This design was run with a modified .lib file in place of the original IHP SG13G2 PDK's. Gate delays, capacitances and power were changed (see the excerpt below), so these are not the results of the original IHP SG13G2. The PDK's .lef, .gds and wire RC files are unchanged.

<file path="config.mk">
export PLATFORM = ihp-sg13g2
export DESIGN_NAME = sram_arbiter
export DESIGN_NICKNAME = d
export VERILOG_FILES = /design/src/rtl/sram_arb_pkg.sv /design/src/rtl/sram_arb_pick.sv /design/src/rtl/sram_arbiter.sv
export SDC_FILE = /design/constraint.sdc
export NUM_CORES = 1
export LEC_CHECK = 0
export BUFFER_PORTS_ARGS = -buffer_cell sg13g2_buf_2
export CORE_MARGIN = 35
export CORE_UTILIZATION = 35
export CTS_CLUSTER_DIAMETER = 100
export DETAILED_ROUTE_END_ITERATION = 8
export LIB_FILES = /design/modified/sg13g2_stdcell_typ_1p20V_25C.lib
export PLACE_DENSITY = 0.68
export SLEW_MARGIN = 30
export SYNTH_ARGS = -nofsm -noshare
export SYNTH_HDL_FRONTEND = slang
export SYNTH_SLANG_ARGS = --single-unit
</file>
<file path="constraint.sdc">
create_clock -name clk -period 2.2 [get_ports clk]
set_input_delay 0.22 -clock clk [delete_from_list [all_inputs] [get_ports clk]]
set_output_delay 0.22 -clock clk [all_outputs]
set_load 0.01 [all_outputs]
</file>
<file path="src/rtl/sram_arb_pkg.sv">
// Shared encodings for the SRAM arbiter: FSM states, requester ids and an ack decode helper.
package sram_arb_pkg;

  localparam logic [1:0] IDLE    = 2'd0;
  localparam logic [1:0] ACCESS  = 2'd1;
  localparam logic [1:0] RECOVER = 2'd2;

  typedef enum logic [1:0] {
    OWN_VID = 2'd0,
    OWN_CPU = 2'd1,
    OWN_DMA = 2'd2
  } owner_e;

  // Bit order {dma, cpu, vid}, matching the ack outputs.
  function automatic logic [2:0] owner_onehot(input owner_e owner);
    logic [2:0] onehot;
    onehot = 3'b000;
    unique case (owner)
      OWN_VID: onehot = 3'b001;
      OWN_CPU: onehot = 3'b010;
      OWN_DMA: onehot = 3'b100;
      default: onehot = 3'b000;
    endcase
    return onehot;
  endfunction

endpackage

</file>
<file path="src/rtl/sram_arb_pick.sv">
// Combinational requester picker: video first, then CPU/DMA by round-robin bit.
// With SRAM_DMA_PORT_EN undefined the DMA request and rr bit are ignored.
module sram_arb_pick
  import sram_arb_pkg::*;
(
  input  logic   vid_req,
  input  logic   cpu_req,
  input  logic   dma_req,
  input  logic   rr,
  output logic   valid,
  output owner_e owner
);

  always_comb begin
    valid = 1'b1;
    owner = OWN_VID;
    if (vid_req) begin
      owner = OWN_VID;
`ifdef SRAM_DMA_PORT_EN
    end else if (cpu_req && dma_req) begin
      owner = rr ? OWN_DMA : OWN_CPU;
    end else if (cpu_req) begin
      owner = OWN_CPU;
    end else if (dma_req) begin
      owner = OWN_DMA;
`else
    end else if (cpu_req) begin
      owner = OWN_CPU;
`endif
    end else begin
      valid = 1'b0;
    end
  end

`ifndef SRAM_DMA_PORT_EN
  logic w_unused_pick;
  assign w_unused_pick = dma_req ^ rr;
`endif

endmodule

</file>
<file path="src/rtl/sram_arbiter.sv">
// Sequences video/CPU/DMA accesses onto one asynchronous 8-bit SRAM bus (setup, strobe, recovery).
// Define SRAM_DMA_PORT_EN to enable the DMA port; otherwise only video and CPU are served.
module sram_arbiter
  import sram_arb_pkg::*;
#(
  parameter int unsigned AW            = 21,
  parameter int unsigned ACCESS_CYCLES = 2
) (
  input  logic          clk,
  input  logic          rst,
  input  logic          vid_req,
  input  logic          cpu_req,
  input  logic          dma_req,
  input  logic [AW-1:0] vid_addr,
  input  logic [AW-1:0] cpu_addr,
  input  logic [AW-1:0] dma_addr,
  input  logic          cpu_we,
  input  logic          dma_we,
  input  logic [7:0]    cpu_wdata,
  input  logic [7:0]    dma_wdata,
  output logic          vid_ack,
  output logic          cpu_ack,
  output logic          dma_ack,
  output logic [7:0]    rdata,
  output logic [AW-1:0] sram_addr,
  output logic [7:0]    sram_dout,
  output logic          sram_doe,
  input  logic [7:0]    sram_din,
  output logic          sram_we_n
);

  localparam logic [3:0] CNT_INIT = 4'(ACCESS_CYCLES - 1);

  logic [1:0]    r_state;
  logic [3:0]    r_cnt;
  owner_e        r_owner;
  logic          r_we;
  logic [2:0]    r_ack;
  logic [7:0]    r_rdata;
  logic [AW-1:0] r_addr;
  logic [7:0]    r_dout;
  logic          r_doe;
  logic          r_we_n;

  logic          w_rr;
  logic          w_valid;
  owner_e        w_owner;
  logic [AW-1:0] w_addr;
  logic          w_we;
  logic [7:0]    w_wdata;

  sram_arb_pick u_pick (
    .vid_req (vid_req),
    .cpu_req (cpu_req),
    .dma_req (dma_req),
    .rr      (w_rr),
    .valid   (w_valid),
    .owner   (w_owner)
  );

  // Video is read-only, so its write flag and data stay at zero.
  always_comb begin
    w_addr  = vid_addr;
    w_we    = 1'b0;
    w_wdata = 8'h00;
    unique case (w_owner)
      OWN_CPU: begin
        w_addr  = cpu_addr;
        w_we    = cpu_we;
        w_wdata = cpu_wdata;
      end
`ifdef SRAM_DMA_PORT_EN
      OWN_DMA: begin
        w_addr  = dma_addr;
        w_we    = dma_we;
        w_wdata = dma_wdata;
      end
`endif
      default: ;
    endcase
  end

  always_ff @(posedge clk or posedge rst) begin
    if (rst) begin
      r_state <= IDLE;
      r_cnt   <= 4'd0;
      r_owner <= OWN_VID;
      r_we    <= 1'b0;
      r_ack   <= 3'b000;
      r_rdata <= 8'h00;
      r_addr  <= '0;
      r_dout  <= 8'h00;
      r_doe   <= 1'b0;
      r_we_n  <= 1'b1;
    end else begin
      r_ack <= 3'b000;
      case (r_state)
        IDLE: begin
          if (w_valid) begin
            r_owner <= w_owner;
            r_addr  <= w_addr;
            r_we    <= w_we;
            if (w_we) begin
              r_dout <= w_wdata;
              r_doe  <= 1'b1;
              r_we_n <= 1'b0;
            end
            r_cnt   <= CNT_INIT;
            r_state <= ACCESS;
          end
        end
        ACCESS: begin
          if (r_cnt == 4'd0) begin
            if (!r_we) begin
              r_rdata <= sram_din;
            end
            r_we_n  <= 1'b1;
            r_ack   <= owner_onehot(r_owner);
            r_state <= RECOVER;
          end else begin
            r_cnt <= r_cnt - 4'd1;
          end
        end
        RECOVER: begin
          // Address and data stay put for one cycle of hold after the strobe rises.
          r_doe   <= 1'b0;
          r_state <= IDLE;
        end
        default: r_state <= IDLE;
      endcase
    end
  end

`ifdef SRAM_DMA_PORT_EN
  logic r_rr;

  // Point at the other port after every CPU or DMA grant.
  always_ff @(posedge clk or posedge rst) begin
    if (rst) begin
      r_rr <= 1'b0;
    end else if (r_state == IDLE && w_valid && w_owner != OWN_VID) begin
      r_rr <= (w_owner == OWN_CPU);
    end
  end

  assign w_rr    = r_rr;
  assign dma_ack = r_ack[2];
`else
  logic w_unused_dma;

  assign w_rr         = 1'b0;
  assign dma_ack      = 1'b0;
  assign w_unused_dma = ^{dma_addr, dma_we, dma_wdata, r_ack[2]};
`endif

  assign vid_ack   = r_ack[0];
  assign cpu_ack   = r_ack[1];
  assign rdata     = r_rdata;
  assign sram_addr = r_addr;
  assign sram_dout = r_dout;
  assign sram_doe  = r_doe;
  assign sram_we_n = r_we_n;

endmodule

</file>
<file path="ihp-sg13g2_excerpts/config.mk">
# From ihp-sg13g2/config.mk (excerpt)
# A value set with ?= is a default, which the design's own settings replace.
export DONT_USE_CELLS += \
sg13g2_lgcp_1 \
sg13g2_sighold \
sg13g2_slgcp_1 \
sg13g2_dfrbp_2
export IO_PLACER_V ?= Metal2
export IO_PLACER_H ?= Metal3
export CORE_MARGIN ?= 17.5
export PLACE_DENSITY ?= 0.65
export MIN_ROUTING_LAYER    ?= Metal2
export MAX_ROUTING_LAYER    ?= Metal5
</file>
<file path="ihp-sg13g2_excerpts/tech.lef">
# From ihp-sg13g2/lef/sg13g2_tech.lef (excerpt)
LAYER Metal1
  TYPE ROUTING ;
  DIRECTION HORIZONTAL ;
  PITCH 0.42 ;
  WIDTH 0.16 ;
END Metal1
LAYER Metal2
  TYPE ROUTING ;
  DIRECTION VERTICAL ;
  PITCH 0.48 ;
  WIDTH 0.20 ;
END Metal2
LAYER Metal3
  TYPE ROUTING ;
  DIRECTION HORIZONTAL ;
  PITCH 0.42 ;
  WIDTH 0.20 ;
END Metal3
LAYER Metal4
  TYPE ROUTING ;
  DIRECTION VERTICAL ;
  PITCH 0.48 ;
  WIDTH 0.20 ;
END Metal4
LAYER Metal5
  TYPE ROUTING ;
  DIRECTION HORIZONTAL ;
  PITCH 0.42 ;
  WIDTH 0.20 ;
END Metal5
# From ihp-sg13g2/lef/sg13g2_stdcell.lef (excerpt)
SITE CoreSite
  CLASS CORE ;
  SIZE 0.48 BY 3.78 ;
END CoreSite
</file>
<file path="ihp-sg13g2_excerpts/setRC.tcl">
# From ihp-sg13g2/setRC.tcl (excerpt)
# kohm/um and pF/um, for estimates until the routed wires are extracted.
set_layer_rc -layer Metal2 -resistance 2.53519E-03 -capacitance 1.69121E-04
set_layer_rc -layer Metal3 -resistance 1.54329E-03 -capacitance 1.82832E-04
set_layer_rc -layer Metal4 -resistance 6.31424E-04 -capacitance 1.66454E-04
set_layer_rc -layer Metal5 -resistance 6.84051E-04 -capacitance 8.57431E-05
set_wire_rc -signal -resistance 2.07259E-03 -capacitance 1.73072E-04
set_wire_rc -clock -resistance 2.48603E-03 -capacitance 1.44812E-04
</file>
<file path="ihp-sg13g2_excerpts/modified/cells.lib">
/* modified .lib: these are not the original PDK's values */
/* Excerpt of the modified library that the flow read. It holds, for a selection of cell families,
   the type with the most instances after synthesis of the first run. Some cells of the worst setup
   path after layout of the first run are included. Delay tables are given for some arcs of that
   path, cut to the rows and columns near its slews and loads. Where several tables fit an arc's
   edges, the slowest sets its delay; tables that set no delay on this path are left out. The other
   tables are samples, cut to their first index points. Other cells, attributes and tables are
   omitted. */
/* /design/modified/sg13g2_stdcell_typ_1p20V_25C.lib (modified) */
library (sg13g2_stdcell_typ_1p20V_25C) {
  delay_model : table_lookup;
  capacitive_load_unit (1,pf);
  leakage_power_unit : "1pW";
  time_unit : "1ns";
  voltage_unit : "1V";
  nom_voltage : 1.2;
  power_lut_template (POWER_7x7ds1) {
    variable_1 : input_transition_time;
    variable_2 : total_output_net_capacitance;
  }
  lu_table_template (TIMING_DELAY_7x7ds1) {
    variable_1 : input_net_transition;
    variable_2 : total_output_net_capacitance;
  }
  power_lut_template (passive_POWER_7x1ds1) {
    variable_1 : input_transition_time;
  }
  cell (sg13g2_a21oi_1) {
    area : 9.072;
    cell_leakage_power : 169.426;
    pin (Y) {
      direction : "output";
      function : "!((A1*A2)+B1)";
      max_capacitance : 0.3;
      timing () {
        related_pin : "A1";
        timing_sense : negative_unate;
        timing_type : combinational;
        cell_rise (TIMING_DELAY_7x7ds1) {
          index_1 ("0.0186, 0.0966");
          index_2 ("0.001, 0.0234, 0.039");
          values ( \
            "0.0680198, 0.259119, 0.389667", \
            "0.105339, 0.306185, 0.437348" \
          );
        }
      }
      internal_power () {
        related_pin : "B1";
        rise_power (POWER_7x7ds1) {
          index_1 ("0.0186, 0.0966");
          index_2 ("0.001, 0.0234");
          values ( \
            "0.00224888, 0.00269757", \
            "0.00218927, 0.00244801" \
          );
        }
      }
    }
    pin (A1) {
      direction : "input";
      capacitance : 0.00210974;
    }
    pin (A2) {
      direction : "input";
      capacitance : 0.00213464;
    }
    pin (B1) {
      direction : "input";
      capacitance : 0.0020148;
    }
  }
  cell (sg13g2_and2_1) {
    area : 9.072;
    cell_leakage_power : 118.345;
    pin (X) {
      direction : "output";
      function : "(A*B)";
      max_capacitance : 0.3;
      timing () {
        related_pin : "A";
        timing_sense : positive_unate;
        timing_type : combinational;
        cell_rise (TIMING_DELAY_7x7ds1) {
          index_1 ("0.0186, 0.0966, 0.174");
          index_2 ("0.001, 0.0234, 0.039");
          values ( \
            "0.0722643, 0.147239, 0.194876", \
            "0.107351, 0.183387, 0.23094", \
            "0.130376, 0.207313, 0.255112" \
          );
        }
      }
    }
    pin (A) {
      direction : "input";
      capacitance : 0.00223745;
    }
    pin (B) {
      direction : "input";
      capacitance : 0.00223179;
    }
  }
  cell (sg13g2_buf_2) {
    area : 9.072;
    cell_leakage_power : 246.901;
    pin (X) {
      direction : "output";
      function : "A";
      max_capacitance : 0.6;
      timing () {
        related_pin : "A";
        timing_sense : positive_unate;
        timing_type : combinational;
        cell_fall (TIMING_DELAY_7x7ds1) {
          index_1 ("0.174, 0.3294, 0.6408, 1.263");
          index_2 ("0.001, 0.0468");
          values ( \
            "0.198738, 0.304887", \
            "0.253928, 0.36788", \
            "0.328605, 0.456829", \
            "0.41879, 0.571289" \
          );
        }
      }
    }
    pin (A) {
      direction : "input";
      capacitance : 0.00206922;
    }
  }
  cell (sg13g2_dfrbpq_1) {
    area : 48.9888;
    cell_leakage_power : 530.937;
    pin (Q) {
      direction : "output";
      function : "IQ";
      max_capacitance : 0.3;
      timing () {
        related_pin : "CLK";
        timing_sense : non_unate;
        timing_type : rising_edge;
        cell_fall (TIMING_DELAY_7x7ds1) {
          index_1 ("0.0186, 0.0966");
          index_2 ("0.001, 0.0234");
          values ( \
            "0.155828, 0.211209", \
            "0.193813, 0.249322" \
          );
        }
      }
    }
    pin (CLK) {
      direction : "input";
      capacitance : 0.00276968;
      internal_power () {
        rise_power (passive_POWER_7x1ds1) {
          index_1 ("0.0186, 0.0966, 0.174");
          values ( \
            "0.0102735, 0.00991427, 0.00993882" \
          );
        }
      }
    }
    pin (D) {
      direction : "input";
      capacitance : 0.00141962;
    }
    pin (RESET_B) {
      direction : "input";
      capacitance : 0.00508666;
    }
    ff (IQ,IQN) {
      clear : "RESET_B'";
      clocked_on : "CLK";
      next_state : "D";
    }
  }
  cell (sg13g2_inv_1) {
    area : 5.4432;
    cell_leakage_power : 71.8236;
    pin (Y) {
      direction : "output";
      function : "!(A)";
      max_capacitance : 0.3;
      timing () {
        related_pin : "A";
        timing_sense : negative_unate;
        timing_type : combinational;
        cell_rise (TIMING_DELAY_7x7ds1) {
          index_1 ("0.0186, 0.0966");
          index_2 ("0.001, 0.0234");
          values ( \
            "0.0263228, 0.108668", \
            "0.0509868, 0.163045" \
          );
        }
      }
    }
    pin (A) {
      direction : "input";
      capacitance : 0.00240866;
    }
  }
  cell (sg13g2_mux2_1) {
    area : 18.144;
    cell_leakage_power : 211.852;
    pin (X) {
      direction : "output";
      function : "(!S*A0)+(S*A1)";
      max_capacitance : 0.3;
      timing () {
        related_pin : "S";
        timing_sense : negative_unate;
        timing_type : combinational;
        when : "(A0 * !A1)";
        cell_rise (TIMING_DELAY_7x7ds1) {
          index_1 ("0.0966, 0.174, 0.3294");
          index_2 ("0.001, 0.0234");
          values ( \
            "0.241158, 0.353499", \
            "0.274708, 0.387007", \
            "0.322328, 0.43473" \
          );
        }
      }
      internal_power () {
        related_pin : "S";
        rise_power (POWER_7x7ds1) {
          index_1 ("0.0186, 0.0966, 0.174");
          index_2 ("0.001, 0.0234, 0.039");
          values ( \
            "0.0109829, 0.0114434, 0.0114767", \
            "0.0108724, 0.0113095, 0.0113802", \
            "0.0108346, 0.0111861, 0.0112607" \
          );
        }
      }
    }
    pin (A0) {
      direction : "input";
      capacitance : 0.00225225;
    }
    pin (A1) {
      direction : "input";
      capacitance : 0.00233653;
    }
    pin (S) {
      direction : "input";
      capacitance : 0.00409075;
    }
  }
  cell (sg13g2_nand2b_2) {
    area : 14.5152;
    cell_leakage_power : 303.578;
    pin (Y) {
      direction : "output";
      function : "!(!A_N*B)";
      max_capacitance : 0.6;
    }
    pin (A_N) {
      direction : "input";
      capacitance : 0.00235366;
    }
    pin (B) {
      direction : "input";
      capacitance : 0.00600876;
    }
  }
  cell (sg13g2_nand4_1) {
    area : 10.8864;
    pin (Y) {
      direction : "output";
      function : "!(A*B*C*D)";
      max_capacitance : 0.3;
      timing () {
        related_pin : "D";
        timing_sense : negative_unate;
        timing_type : combinational;
        cell_fall (TIMING_DELAY_7x7ds1) {
          index_1 ("0.174, 0.3294, 0.6408");
          index_2 ("0.001, 0.0234, 0.039");
          values ( \
            "0.13156, 0.325973, 0.454359", \
            "0.15859, 0.368176, 0.49979", \
            "0.195139, 0.439272, 0.579905" \
          );
        }
      }
    }
    pin (A) {
      direction : "input";
      capacitance : 0.003072;
    }
    pin (B) {
      direction : "input";
      capacitance : 0.00322106;
    }
    pin (C) {
      direction : "input";
      capacitance : 0.0032411;
    }
    pin (D) {
      direction : "input";
      capacitance : 0.00320929;
    }
  }
  cell (sg13g2_nor2_1) {
    area : 7.2576;
    cell_leakage_power : 77.1189;
    pin (Y) {
      direction : "output";
      function : "!(A+B)";
      max_capacitance : 0.3;
      timing () {
        related_pin : "A";
        timing_sense : negative_unate;
        timing_type : combinational;
        cell_rise (TIMING_DELAY_7x7ds1) {
          index_1 ("0.0186, 0.0966");
          index_2 ("0.0234, 0.039, 0.0648");
          values ( \
            "0.287042, 0.436075, 0.682059", \
            "0.338706, 0.488241, 0.735221" \
          );
        }
      }
    }
    pin (A) {
      direction : "input";
      capacitance : 0.00307109;
    }
    pin (B) {
      direction : "input";
      capacitance : 0.00294825;
    }
  }
  cell (sg13g2_o21ai_1) {
    area : 9.072;
    cell_leakage_power : 143.103;
    pin (Y) {
      direction : "output";
      function : "!((A1+A2)*B1)";
      max_capacitance : 0.3;
      timing () {
        related_pin : "A1";
        timing_sense : negative_unate;
        timing_type : combinational;
        cell_rise (TIMING_DELAY_7x7ds1) {
          index_1 ("0.0186, 0.0966, 0.174");
          index_2 ("0.001, 0.0234, 0.039");
          values ( \
            "0.0975886, 0.326495, 0.483237", \
            "0.139209, 0.373807, 0.530961", \
            "0.166271, 0.414297, 0.572027" \
          );
        }
      }
    }
    pin (A1) {
      direction : "input";
      capacitance : 0.00242752;
    }
    pin (A2) {
      direction : "input";
      capacitance : 0.00240523;
    }
    pin (B1) {
      direction : "input";
      capacitance : 0.00231093;
    }
  }
  cell (sg13g2_or4_2) {
    area : 16.3296;
    cell_leakage_power : 246.623;
    pin (X) {
      direction : "output";
      function : "(A+B+C+D)";
      max_capacitance : 0.6;
      timing () {
        related_pin : "A";
        timing_sense : positive_unate;
        timing_type : combinational;
        cell_rise (TIMING_DELAY_7x7ds1) {
          index_1 ("0.0186, 0.0966, 0.174");
          index_2 ("0.001, 0.0468");
          values ( \
            "0.104915, 0.207005", \
            "0.166184, 0.268611", \
            "0.210785, 0.315644" \
          );
        }
      }
    }
    pin (A) {
      direction : "input";
      capacitance : 0.00213137;
    }
    pin (B) {
      direction : "input";
      capacitance : 0.00207096;
    }
    pin (C) {
      direction : "input";
      capacitance : 0.0020447;
    }
    pin (D) {
      direction : "input";
      capacitance : 0.00197379;
    }
  }
  cell (sg13g2_tielo) {
    area : 7.2576;
    cell_leakage_power : 46.2784;
    pin (L_LO) {
      direction : "output";
      function : "0";
    }
  }
}
</file>
Results with the modified .lib:
Cells and area after synthesis of the first run, for the excerpt's cell types
Cells by type: mux2_1 (number 60, total area 1088.6 sq um); dfrbpq_1 (number 49, total area 2400.5 sq um); inv_1 (number 8, total area 43.5 sq um); a21oi_1 (number 5, total area 45.4 sq um); nor2_1 (number 4, total area 29.0 sq um); buf_2 (number 3, total area 27.2 sq um); and2_1 (number 2, total area 18.1 sq um); o21ai_1 (number 2, total area 18.1 sq um); or4_2 (number 1, total area 16.3 sq um); nand2b_2 (number 1, total area 14.5 sq um); nand4_1 (number 1, total area 10.9 sq um); tielo (number 1, total area 7.3 sq um); other types (12) (number 19, total area 206.8 sq um); all cells (number 156, total area 3926.3 sq um).

Worst setup path after layout of the first run, arc by arc
With extracted wires. A load is pins plus wire; the timer also models wire resistance, so a delay can differ from the table's value at that load.

Kind: reg2reg. Launch clock arrival: 0.3881 ns.

Arc by arc: dfrbpq_1 (timing arc CLK to Q, edges rise to fall, wire delay to the input 0.0000 ns, input slew 0.0776 ns, fanout 4, load capacitance 0.0170 pF, arc delay 0.2242 ns); nor2_1 (timing arc A to Y, edges fall to rise, wire delay to the input 0.0002 ns, input slew 0.0608 ns, fanout 7, load capacitance 0.0290 pF, arc delay 0.3687 ns); nand4_1 (timing arc D to Y, edges rise to fall, wire delay to the input 0.0004 ns, input slew 0.4146 ns, fanout 5, load capacitance 0.0273 pF, arc delay 0.4207 ns); buf_2 (timing arc A to X, edges fall to fall, wire delay to the input 0.0006 ns, input slew 0.3540 ns, fanout 7, load capacitance 0.0386 pF, arc delay 0.3540 ns); mux2_1 (timing arc S to X, edges fall to rise, wire delay to the input 0.0002 ns, input slew 0.1306 ns, fanout 1, load capacitance 0.0016 pF, arc delay 0.2592 ns).

Arrival time: 2.0160 ns. Required time: 2.4703 ns. Slack: 0.4543 ns.

Results with the modified .lib:
==> results.txt, run 1 <==
Routed wire length: 9.426 mm
Netlist cell types: 24
Switching power total: 702.6 uW
Ordered list of cells on the worst path: nor2_1 > nand4_1 > buf_2 > mux2_1
Final-report setup violation count: 0
Sequential element share of the synthesized area: 61.14%
Number of remaining DRC errors: 0
Gate Count Post-Synth: 156
Slowest stage cell, crit path: sg13g2_nand4_1
Max Fanout on Critical Path: 7
Starting DRC count in detailed routing: 64
Count of buffers from port buffering: 103
Worst path setup slack after routing: 454.3 ps
Via count: 1461
Clock share of power: 14.8%
Clock buffer depth: 2
Result of the run: complete, no violations
Wire length per cell after detailed routing: 33.54 um
IO Count: 136
Shortest clock period the worst path allows after layout: 1746 ps
Crit end category: register
Total power divided by cell area: 646.4 nW/um2
Proportion of layout cells with a drive suffix above 1: 45.91%
Metal3 WL post-DR: 4.759 mm
Tap cell count: 0
Sinks on the clock net: 49
Die width: 175.9 um
Buffering stage count on the worst path with inverters included: 1
Combinational fraction of design power: 32.2%
Area of the core: 10780 um2
Largest area contributor in the netlist: sg13g2_dfrbpq_1
Half-perimeter wire length after detailed placement: 8.049 mm
Worst path required time: 2470 ps
Register clock-pin slew on the reported worst setup and hold paths: 80 ps
Cts-stage hold buffer count: 0
Worst hold margin: 63.11 ps
Sequential power share: 53.0%
Synthesized area: 3926 um2
Crit path largest cell delay: 420 ps
Skew final: 7.549 ps
Global routing usage summed across all routing layers: 4.081%
Final weighted congestion in routability-driven placement: 0.5535
Via count of the first global-routing pass: 1701
Synth top area cells: sg13g2_dfrbpq_1 61%, sg13g2_mux2_1 28%, sg13g2_a21oi_1 1.2%
Drt first pass iters: 4
Slew Viols, Final: 0
Worst setup slack before clock tree synthesis: 83.76 ps
Achievable frequency: 572.8 MHz
Die Span Y: 175.9 um
Initial core utilization: 36.43%
Metal2 wire length: 4.626 mm
Synth top cells by count: 60 x sg13g2_mux2_1, 49 x sg13g2_dfrbpq_1, 8 x sg13g2_inv_1
Per-cell via count in the routed design: 5.199
Count of synthesis-stage warnings from yosys: 1
Metal4 WL: 41 um
Number of max-fanout violations in the final report: 0
Core utilization of the finished layout: 47.59%
Setup repair after global routing missed its margin: no
IR Drop Worst-Case VDD: 3.979 mV
Int Power: 2.613 mW
Class of the most critical setup path: register to register
Number of synthesized register bits: 49
Number of nets with antenna violations after detailed routing: 0
Transition time of the tightest slew-check pin: 645.1 ps
Synthesized Nets: 250
Most frequent cell after synthesis: sg13g2_mux2_1
Buffer count from post-CTS setup fixing: 0
Number of inserted diodes: 0
Final hold viol count: 0
Average cell area after synthesis: 25.17 um2
Area Overhead vs Synth: 30.64%
Hold/Removal Path Class: primary input to register
First-pass GRT wire length: 13.23 mm
TritonCTS clock tree: built
Number of buffers added by the clock tree synthesis step: 9
Clk Latency, worst-skew pair: 390 ps
Cell area reported after detailed placement: 4897 um2
Antenna violations before repair: 0
Final standard cell area without fillers: 5129 um2
Number of max-cap violations: 0
Arrival time of data at the critical path endpoint: 2020 ps
H-Tree Level Count: 3
Clock root cell: sg13g2_buf_4
Remaining Overflow, GRT: 0
Post_cts resized: 0
Top_reg_cell synth: sg13g2_dfrbpq_1
Setup TNS: 0 ps
Total Nets Final: 370
Switching Fraction: 21.19%
Category of cells accounting for the largest share of critical-path delay: simple AND/OR/NAND/NOR gates
Share of the synthesized area in the top cell type: 61.14%
Num rows: 27
Largest net degree at the start of global routing: 9
Tcrit/Tclk final: 79.35%
Area of the die: 30950 um2
Normalized max-slew margin: 74.27%
P_leak: 330.3 nW
Critical Path Start Type: register
[worst paths after layout]
check                      slack [ps]  cells after the start            to  startpoint
hold / removal                     60                      2    r_owner[0]     vid_req
setup / recovery                  450                      4  sram_dout[5]  r_state[0]
hold reg to reg                   310                      1      r_ack[1]  r_owner[0]
setup reg to reg                  450                      4  sram_dout[5]  r_state[0]
max in group asynchronous        1260                      4     sram_we_n         rst
min in group asynchronous         290                      2  sram_addr[3]         rst
[state kept, by name (all words and copies together), names as in the netlist]
| signal | cells |
|---|---|
| r_owner | 1 |
| r_we | 1 |
| sram_addr | 21 |
| sram_dout | 8 |
| r_cnt | 4 |
| sram_doe | 1 |
| r_state | 2 |
| sram_we_n | 1 |
| rdata | 8 |
| r_ack | 2 |
[power groups by stage]
stage | Combinational [mW] | Sequential (mW) | Clock [mW]
floorplan | 0.565 | 1.85 | 0
global placement | 1.10 | 1.78 | 0
detailed placement | 1.11 | 1.79 | 0
CTS | 1.11 | 1.77 | 0.509
global route | 1.17 | 1.79 | 0.540
finish | 1.07 | 1.76 | 0.491
[per-layer routing]
metal	GRT usage, %	vias up	part of all wire, %
Metal4	0	0	0.43
Metal5	0	-	0
Metal2	8.974	625	49
Metal1	-	833	-
Metal3	7.471	3	50
[cell usage in the layout (no fill, tap or decap)]
master	instances
sg13g2_nor2_1	4
sg13g2_buf_1	6
sg13g2_and2_1	2
sg13g2_dfrbpq_1	49
sg13g2_nor3_1	2
sg13g2_or2_1	1
sg13g2_or4_2	1
sg13g2_inv_1	8
sg13g2_o21ai_1	2
sg13g2_mux2_1	60
sg13g2_buf_2	110
sg13g2_a221oi_1	1
sg13g2_nand2b_2	1
sg13g2_or3_1	1
sg13g2_a21o_1	2
sg13g2_buf_4	16
sg13g2_nor4_1	2
sg13g2_tielo	1
sg13g2_a21oi_1	5
sg13g2_a22oi_1	1
sg13g2_nor2b_1	3
sg13g2_nor3_2	1
sg13g2_nand2_1	1
sg13g2_nand4_1	1
[kinds of logic (layout without fill, tap and decap cells)]
family,count (synthesis),in the layout,synth area share (%)
AO/OA/AOI/OAI,11,11,2.910
flip-flops,49,49,61.14
buffers and inverters,15,140,2.911
multiplexers,60,60,27.73
AND/OR/NAND/NOR,20,20,5.129
other,1,1,0.1848
[area by class of cell]
type	instances	area (um2)
tie	1	7.258
clock buffer	16	232.2
fill	625	5648
sequential	49	2400
timing repair buffer	116	1041
multi-input combinational	91	1404
inverter	8	43.55
[through the flow]
step | total power [mW] | std cells
6_report | 3.316 | 281
5_1_grt | 3.508 | 281
4_1_cts | 3.383 | 281
3_5_place_dp | 2.898 | 265
3_3_place_gp | 2.880 | 265
2_1_floorplan | 2.412 | 156
Power figures use the tool's default switching activity.
==> run 2: changes to the inputs <==
ABC_AREA = 1   (was unset)
PLACE_DENSITY = 0.67   (was 0.68)
clock period = 1.7 ns   (was 2.2 ns; I/O delays follow)
Results with the modified .lib:
==> run 2 against run 1 <==
- worst hold slack lost 36 ps
- non-clock buffer count increased by 33
- sequential share of layout area shrank 4.9 points
- via count rose by 48%
- setup slack worse by 120 ps
- clock skew down 3.1 ps
- final area rose by 12%
- utilization up 1.5 points
- combinational power is 38% higher
- clock power grew 32%
- area after synthesis grew 9.0%
- total power grew 33%
- critical endpoint is now sram_addr[8]
- largest power group unchanged
==> results.txt, run 2 <==
Number of max-cap violations: 0 (unchanged)
Class of the most critical setup path: register to register
IR Drop Worst-Case VDD: 16.57 mV (+320%)
Average cell area after synthesis: 15.56 um2 (-38%)
Critical Path Start Type: register
Area Overhead vs Synth: 34.00%
IO Count: 136 (unchanged)
Achievable frequency: 734.1 MHz (+28%)
Num rows: 28 (+3.7%)
Clk Latency, worst-skew pair: 390 ps (about the same)
Worst setup slack before clock tree synthesis: 116.1 ps (+32.35 ps)
Synth top area cells: sg13g2_dfrbpq_1 56%, sg13g2_nand2_1 14%, sg13g2_nand3_1 5.9%
Busiest grt layer: Metal2
Worst hold margin: 26.85 ps (-36.25 ps)
H-Tree Level Count: 3 (unchanged)
Skew final: 4.443 ps (-3.106 ps)
Number of inserted diodes: 0 (unchanged)
Final-report setup violation count: 0 (unchanged)
Final weighted congestion in routability-driven placement: 0.5495 (-0.72%)
Die width: 180.6 um (+2.7%)
Category of cells accounting for the largest share of critical-path delay: simple AND/OR/NAND/NOR gates
Final hold viol count: 0 (unchanged)
Gate Count Post-Synth: 275 (+76%)
Setup TNS: 0 ps (unchanged)
Tap cell count: 0 (unchanged)
Clock root cell: sg13g2_buf_4
Switching power total: 1.184 mW (+69%)
Sequential power share: 51.8% (-1.2 points)
Tcrit/Tclk final: 80.13% (+0.78 points)
Proportion of layout cells with a drive suffix above 1: 31.22% (-15 points)
Fill cell total of the finished layout: 692 (+11%)
Setup repair after global routing missed its margin: no
Share of the synthesized area in the top cell type: 56.08% (-5.1 points)
Normalized max-slew margin: 82.86% (+8.6 points)
Max Fanout on Critical Path: 8 (+1)
Number of remaining DRC errors: 0 (unchanged)
Routed wire length: 11.12 mm (+18%)
Metal4 GRT Util: 0% (unchanged)
Sequential element share of the synthesized area: 56.08% (-5.1 points)
Per-cell via count in the routed design: 5.059 (-2.7%)
Worst path setup slack after routing: 337.8 ps (-116.5 ps)
Die Span Y: 180.6 um (+2.7%)
Count of synthesis-stage warnings from yosys: 1 (unchanged)
Remaining Overflow, GRT: 0 (unchanged)
Register clock-pin slew on the reported worst setup and hold paths: 80 ps (about the same)
Number of nets with antenna violations after detailed routing: 0 (unchanged)
Global routing usage summed across all routing layers: 4.545% (+0.46 points)
Clock buffer depth: 2 (unchanged)
Largest area contributor in the netlist: sg13g2_dfrbpq_1
Wire length per cell after detailed routing: 26.11 um (-22%)
Synthesized area: 4280 um2 (+9.0%)
Count of buffers from port buffering: 103 (unchanged)
Top_reg_cell synth: sg13g2_dfrbpq_1
Drt first pass iters: 4 (unchanged)
Most frequent cell after synthesis: sg13g2_nand2_1
Commonest cells after routing, fill and taps aside: 109 x sg13g2_buf_2, 83 x sg13g2_nand2_1, 49 x sg13g2_dfrbpq_1
Metal2 global-route usage: 11.02% (+2.1 points)
Via count: 2155 (+48%)
Total Nets Final: 515 (+39%)
Starting DRC count in detailed routing: 75 (+17%)
Slew Viols, Final: 0 (unchanged)
Half-perimeter wire length after detailed placement: 9.314 mm (+16%)
Number of flip-flops under the largest register name: 21 (unchanged)
Switching Fraction: 26.87% (+5.7 points)
Most common library cell in the layout ignoring fill and taps: sg13g2_buf_2
Slowest stage cell, crit path: sg13g2_buf_1
TritonCTS clock tree: built
Worst path required time: 1980 ps (-490 ps)
P_leak: 359.7 nW (+8.9%)
Number of max-fanout violations in the final report: 0 (unchanged)
Combinational fraction of design power: 33.5% (+1.3 points)
Crit path largest cell delay: 320 ps (-100 ps)
Buffer count from post-CTS setup fixing: 0 (unchanged)
Result of the run: complete, no violations
Synth top cells by count: 83 x sg13g2_nand2_1, 49 x sg13g2_dfrbpq_1, 28 x sg13g2_nand3_1
Int Power: 3.223 mW (+23%)
Area of the core: 11680 um2 (+8.4%)
Largest net degree at the start of global routing: 9 (unchanged)
First-pass GRT wire length: 16.42 mm (+24%)
Shortest clock period the worst path allows after layout: 1362 ps (-383.5 ps)
Antenna violations before repair: 0 (unchanged)
Sinks on the clock net: 49 (unchanged)
Buffering stage count on the worst path with inverters included: 2 (+1)
Total power divided by cell area: 768.4 nW/um2 (+19%)
Post_cts resized: 0 (unchanged)
Area of the die: 32610 um2 (+5.4%)
Synthesized Nets: 369 (+48%)
Hold/Removal Path Class: primary input to register
Netlist cell types: 18 (-25%)
Arrival time of data at the critical path endpoint: 1640 ps (-380 ps)
Clock share of power: 14.7% (about the same)
Metal3 track utilization from global routing: 7.505% (+0.033 points)
Initial core utilization: 36.63% (+0.20 points)
Ordered list of cells on the worst path: nor2_2 > nand2b_1 > inv_2 > buf_1 > nand3_1 > and2_1
Transition time of the tightest slew-check pin: 429.9 ps (-215.2 ps)
Number of buffers added by the clock tree synthesis step: 9 (unchanged)
Via count of the first global-routing pass: 2263 (+33%)
Number of synthesized register bits: 49 (unchanged)
Crit end category: register
run 2: cell types whose count changed after synthesis, moves of 3 or more:
cell | previous run | this run
sg13g2_nor2_1 | 4 | 1
sg13g2_inv_2 | 0 | 5
sg13g2_o21ai_1 | 2 | 12
sg13g2_nor2b_1 | 3 | 0
sg13g2_mux2_1 | 60 | 0
sg13g2_nand2_1 | 1 | 83
sg13g2_buf_8 | 0 | 3
sg13g2_inv_1 | 8 | 23
sg13g2_and2_1 | 2 | 21
sg13g2_nand3_1 | 0 | 28
sg13g2_nand2b_1 | 0 | 24
sg13g2_a21oi_1 | 5 | 0
sg13g2_nand4_1 | 1 | 10
run 2: repair_timing:
item / in CTS / in global routing
endpoints found under the setup margin: 0 / 0
hold endpoints to repair: 11 / 2
hold buffers: 11 / 2
run 2: per-stage QoR:
step,instance area [um2],std cells,power [mW],utilization [%]
final,5735,426,4.407,49.08
after global routing,5735,426,4.709,49.08
after CTS,5703,424,4.485,48.80
after detailed placement,5291,397,3.821,45.28
after global placement,5291,397,3.792,45.28
after floorplan,4280,275,3.147,-
run 2: worst paths after layout:
kind	from	end	slack (ps)	cells past startpoint
worst min-delay path	cpu_wdata[3]	sram_dout[3]	30	3
min in group asynchronous	rst	sram_we_n	220	2
max in group asynchronous	rst	r_ack[0]	880	4
worst max-delay path	r_state[0]	sram_addr[8]	340	6
worst min register to register	rdata[2]	rdata[2]	310	2
worst max register to register	r_state[0]	sram_addr[8]	340	6
run 2: cells by family after synthesis:
kind of cell              after synthesis  share of synthesized area [%]
and+or+nand+nor                       170                          33.02
DFF                                    49                          56.08
other                                   1                         0.1696
AOI/OAI and AO/OA                      12                          2.543
xor gates and xnor gates                1                         0.3391
buffers and inverters                  42                          7.842
run 2: worst reg2reg max path, delay by kind of cell (launching register included):
family / cells / stage delay [ps]
buffers and inverters: 2 / 470
flip-flops: 1 / 230
AND/OR/NAND/NOR: 4 / 570
run 2: area by class of cell:
cell class | count | area (um2) | area share [%]
Clock buffer | 16 | 232.2 | 4.049
Inverter | 28 | 161.5 | 2.816
Multi-Input combinational cell | 183 | 1537 | 26.80
Sequential cell | 49 | 2400 | 41.85
Tie cell | 1 | 7.258 | 0.1265
Timing Repair Buffer | 149 | 1397 | 24.36
run 2: metal layers:
layer	vias up	wire length, um
Metal1	1190	-
Metal2	943	5957
Metal3	22	4986
Metal4	0	180
Metal5	-	0
run 2: power groups by stage:
stage	sequential [mW]	clock, mW	combinational (mW)
2_1_floorplan	2.40	0	0.748
4_1_cts	2.29	0.675	1.52
6_report	2.28	0.649	1.48
5_1_grt	2.32	0.712	1.68
3_5_place_dp	2.32	0	1.50
3_3_place_gp	2.31	0	1.48
==> run 3: changes to the inputs <==
PLACE_DENSITY = 0.69   (was 0.67)
clock period = 1.1 ns   (was 1.7 ns; I/O delays follow)
Results with the modified .lib:
==> run 3 against run 2 <==
- the flow now finishes with violations (setup timing)
- setup slack lost 350 ps
- final area grew 12%
- global-route usage grew 0.30 points
- worst hold slack lost 6.0 ps
- clock power grew 54%
- sequential share of layout area shrank 4.3 points
- critical path depth shrank 1
- routed wire length grew 6.0%
- register-to-register slack lost 350 ps
- sequential cell count is the same
- fmax grew 22%
- combinational power grew 120%
- largest power group unchanged
==> results.txt, run 3 (synthesized netlist as in run 2, its figures left out) <==
Clock root cell: sg13g2_buf_4
Transition time of the tightest slew-check pin: 296.2 ps (-133.6 ps)
Achievable frequency: 896.0 MHz (+22%)
Clock buffer depth: 2 (unchanged)
Global routing usage summed across all routing layers: 4.845% (+0.30 points)
Number of max-cap violations: 0 (unchanged)
Critical Path Start Type: register
Total Power Consumption: 7.729 mW (+75%)
Sequential power share: 45.8% (-6.0 points)
Commonest cells after routing, fill and taps aside: 116 x sg13g2_buf_2, 78 x sg13g2_nand2_1, 45 x sg13g2_dfrbpq_1
R2r setup slk: -20 ps (-350 ps)
Half-perimeter wire length after detailed placement: 9.772 mm (+4.9%)
IR Drop Worst-Case VDD: 15.01 mV (-9.4%)
Category of cells accounting for the largest share of critical-path delay: buffers and inverters
Max Fanout on Critical Path: 8 (unchanged)
Slew Viols, Final: 0 (unchanged)
Proportion of layout cells with a drive suffix above 1: 37.99% (+6.8 points)
Drt first pass iters: 4 (unchanged)
Via count: 2286 (+6.1%)
Worst path setup slack after routing: -16.10 ps (-353.9 ps)
Normalized max-slew margin: 88.19% (+5.3 points)
Number of inserted diodes: 0 (unchanged)
Area of the die: 32610 um2 (unchanged)
Result of the run: finished, violations left
Via count of the first global-routing pass: 2423 (+7.1%)
Violated checks: setup timing
Footprint of the multi-input gates: 1560 um2 (+1.5%)
CP Depth: 5 (-1)
Shortest clock period the worst path allows after layout: 1116 ps (-246.1 ps)
Register clock-pin slew on the reported worst setup and hold paths: 80 ps (about the same)
Tap cell count: 0 (unchanged)
Sequential standard cell area: 2408 um2 (+0.30%)
P_leak: 345.4 nW (-4.0%)
Number of nets with antenna violations after detailed routing: 0 (unchanged)
Area of the core: 11680 um2 (unchanged)
Switching Fraction: 26.08% (-0.78 points)
Setup repair after global routing missed its margin: yes
Num rows: 28 (unchanged)
Capturing point of the worst reg2reg path: sram_dout[6]
Routed wire length: 11.79 mm (+6.0%)
Area Overhead vs Synth: 49.81%
Final-report setup violation count: 1 (+1)
Setup TNS: -16.10 ps (-16.10 ps)
Crit end category: register
Skew final: 7.520 ps (+3.077 ps)
Number of flip-flops under the largest register name: 21 (unchanged)
Die width: 180.6 um (unchanged)
Count of buffers from port buffering: 103 (unchanged)
Per-cell via count in the routed design: 4.991 (-1.3%)
Number of buffers added by the clock tree synthesis step: 9 (unchanged)
Most common library cell in the layout ignoring fill and taps: sg13g2_buf_2
Arrival time of data at the critical path endpoint: 1380 ps (-260 ps)
Ordered list of cells on the worst path: nor2_2 > nand3_1 > buf_8 > buf_4 > o21ai_1
TritonCTS clock tree: built
Slowest stage cell, crit path: sg13g2_dfrbpq_2
Sinks on the clock net: 49 (unchanged)
Worst path required time: 1360 ps (-620 ps)
Initial core utilization: 36.63% (unchanged)
Hold path depth: 4 (+1)
First-pass GRT wire length: 17.48 mm (+6.4%)
Buffering stage count on the worst path with inverters included: 2 (unchanged)
Clk Latency, worst-skew pair: 400 ps (about the same)
Startpoint of the most critical register-to-register path: r_state[0]
Reg2Reg Depth: 5 (-1)
Hold path endpoint: sram_addr[17]
Final hold viol count: 0 (unchanged)
Antenna violations before repair: 0 (unchanged)
Final weighted congestion in routability-driven placement: 0.5510 (+0.27%)
Hold/Removal Path Class: primary input to register
Fill cell total of the finished layout: 675 (-2.5%)
Clock share of power: 13.0% (-1.7 points)
Total Nets Final: 547 (+6.2%)
Int Power: 5.713 mW (+77%)
Wire length per cell after detailed routing: 25.75 um (-1.4%)
Number of max-fanout violations in the final report: 0 (unchanged)
IO Count: 136 (unchanged)
Remaining Overflow, GRT: 0 (unchanged)
Combinational fraction of design power: 41.2% (+7.7 points)
Crit path largest cell delay: 210 ps (-110 ps)
Class of the most critical setup path: register to register
H-Tree Level Count: 3 (unchanged)
Tcrit/Tclk final: 101.5% (+21 points)
Die Span Y: 180.6 um (unchanged)
Number of remaining DRC errors: 0 (unchanged)
Largest net degree at the start of global routing: 9 (unchanged)
Core utilization of the finished layout: 54.88% (+5.8 points)
Source of the worst hold timing path: cpu_addr[17]
Total power divided by cell area: 1205 nW/um2 (+57%)
Switching power total: 2.016 mW (+70%)
Starting DRC count in detailed routing: 77 (+2.7%)
-- run 3: changes by cell type in the layout (fill, tap and decap cells not counted), moves of 3 or more --
| cell | before | now |
|---|---|---|
| sg13g2_buf_2 | 109 | 116 |
| sg13g2_buf_8 | 0 | 15 |
| sg13g2_dfrbpq_1 | 49 | 45 |
| sg13g2_dfrbpq_2 | 0 | 4 |
| sg13g2_dlygate4sd3_1 | 13 | 18 |
| sg13g2_inv_1 | 23 | 18 |
| sg13g2_inv_4 | 0 | 3 |
| sg13g2_nand2_1 | 83 | 78 |
| sg13g2_nand2_2 | 1 | 6 |
-- run 3: through the flow --
stage               cells  cell area (um2)  setup WS, ps  hold slack [ps]
floorplan             275             4282         112.6            217.7
global placement      415             5447        -74.61            286.5
detailed placement    415             5447        -100.2            288.0
CTS                   451             6080        -46.68            2.929
global route          458             6412        -85.32            2.551
finish                458             6412        -16.10            20.89
-- run 3: cell type report --
type	instances	share of cell area [%]
Sequential cell	49	37.55
Timing Repair Buffer	181	31.55
Clock buffer	16	3.622
Tie cell	1	0.1132
Multi-Input combinational cell	183	24.34
Inverter	28	2.830
-- run 3: worst max-delay path by stage --
stage / startpoint / endpoint
CTS: r_state[1] / sram_addr[18]
floorplan: r_state[0] / sram_addr[12]
finish: r_state[0] / sram_dout[6]
global placement: cpu_req / sram_addr[7]
global route: r_state[0] / sram_dout[6]
detailed placement: cpu_req / sram_addr[7]
-- run 3: power by group through the flow --
stage / Clock [mW] / Sequential [mW] / Combinational, mW
floorplan: 0 / 3.70 / 1.16
global placement: 0 / 3.56 / 2.41
detailed placement: 0 / 3.59 / 2.46
CTS: 1.03 / 3.53 / 2.77
global route: 1.09 / 3.61 / 3.53
finish: 1.00 / 3.54 / 3.19
-- run 3: repair_timing --
item                       in CTS  in global routing
resized for setup              21                 34
setup buffers                   4                  5
pin swaps                       1                  8
setup endpoints to repair      35                 42
hold endpoints to repair       16                  2
hold buffers                   16                  2
-- run 3: worst register-to-register path, stage by stage (launching register included) --
cell,delay [ps]
sg13g2_dfrbpq_2,210
sg13g2_nor2_2,140
sg13g2_nand3_1,140
sg13g2_buf_8,190
sg13g2_buf_4,160
sg13g2_o21ai_1,140
-- run 3: routing by layer --
metal	wire (um)	share of wire [%]	GRT usage [%]
Metal3	4666	40	7.129
Metal4	40	0.34	0
Metal5	0	0	0
Metal2	7086	60	12.85
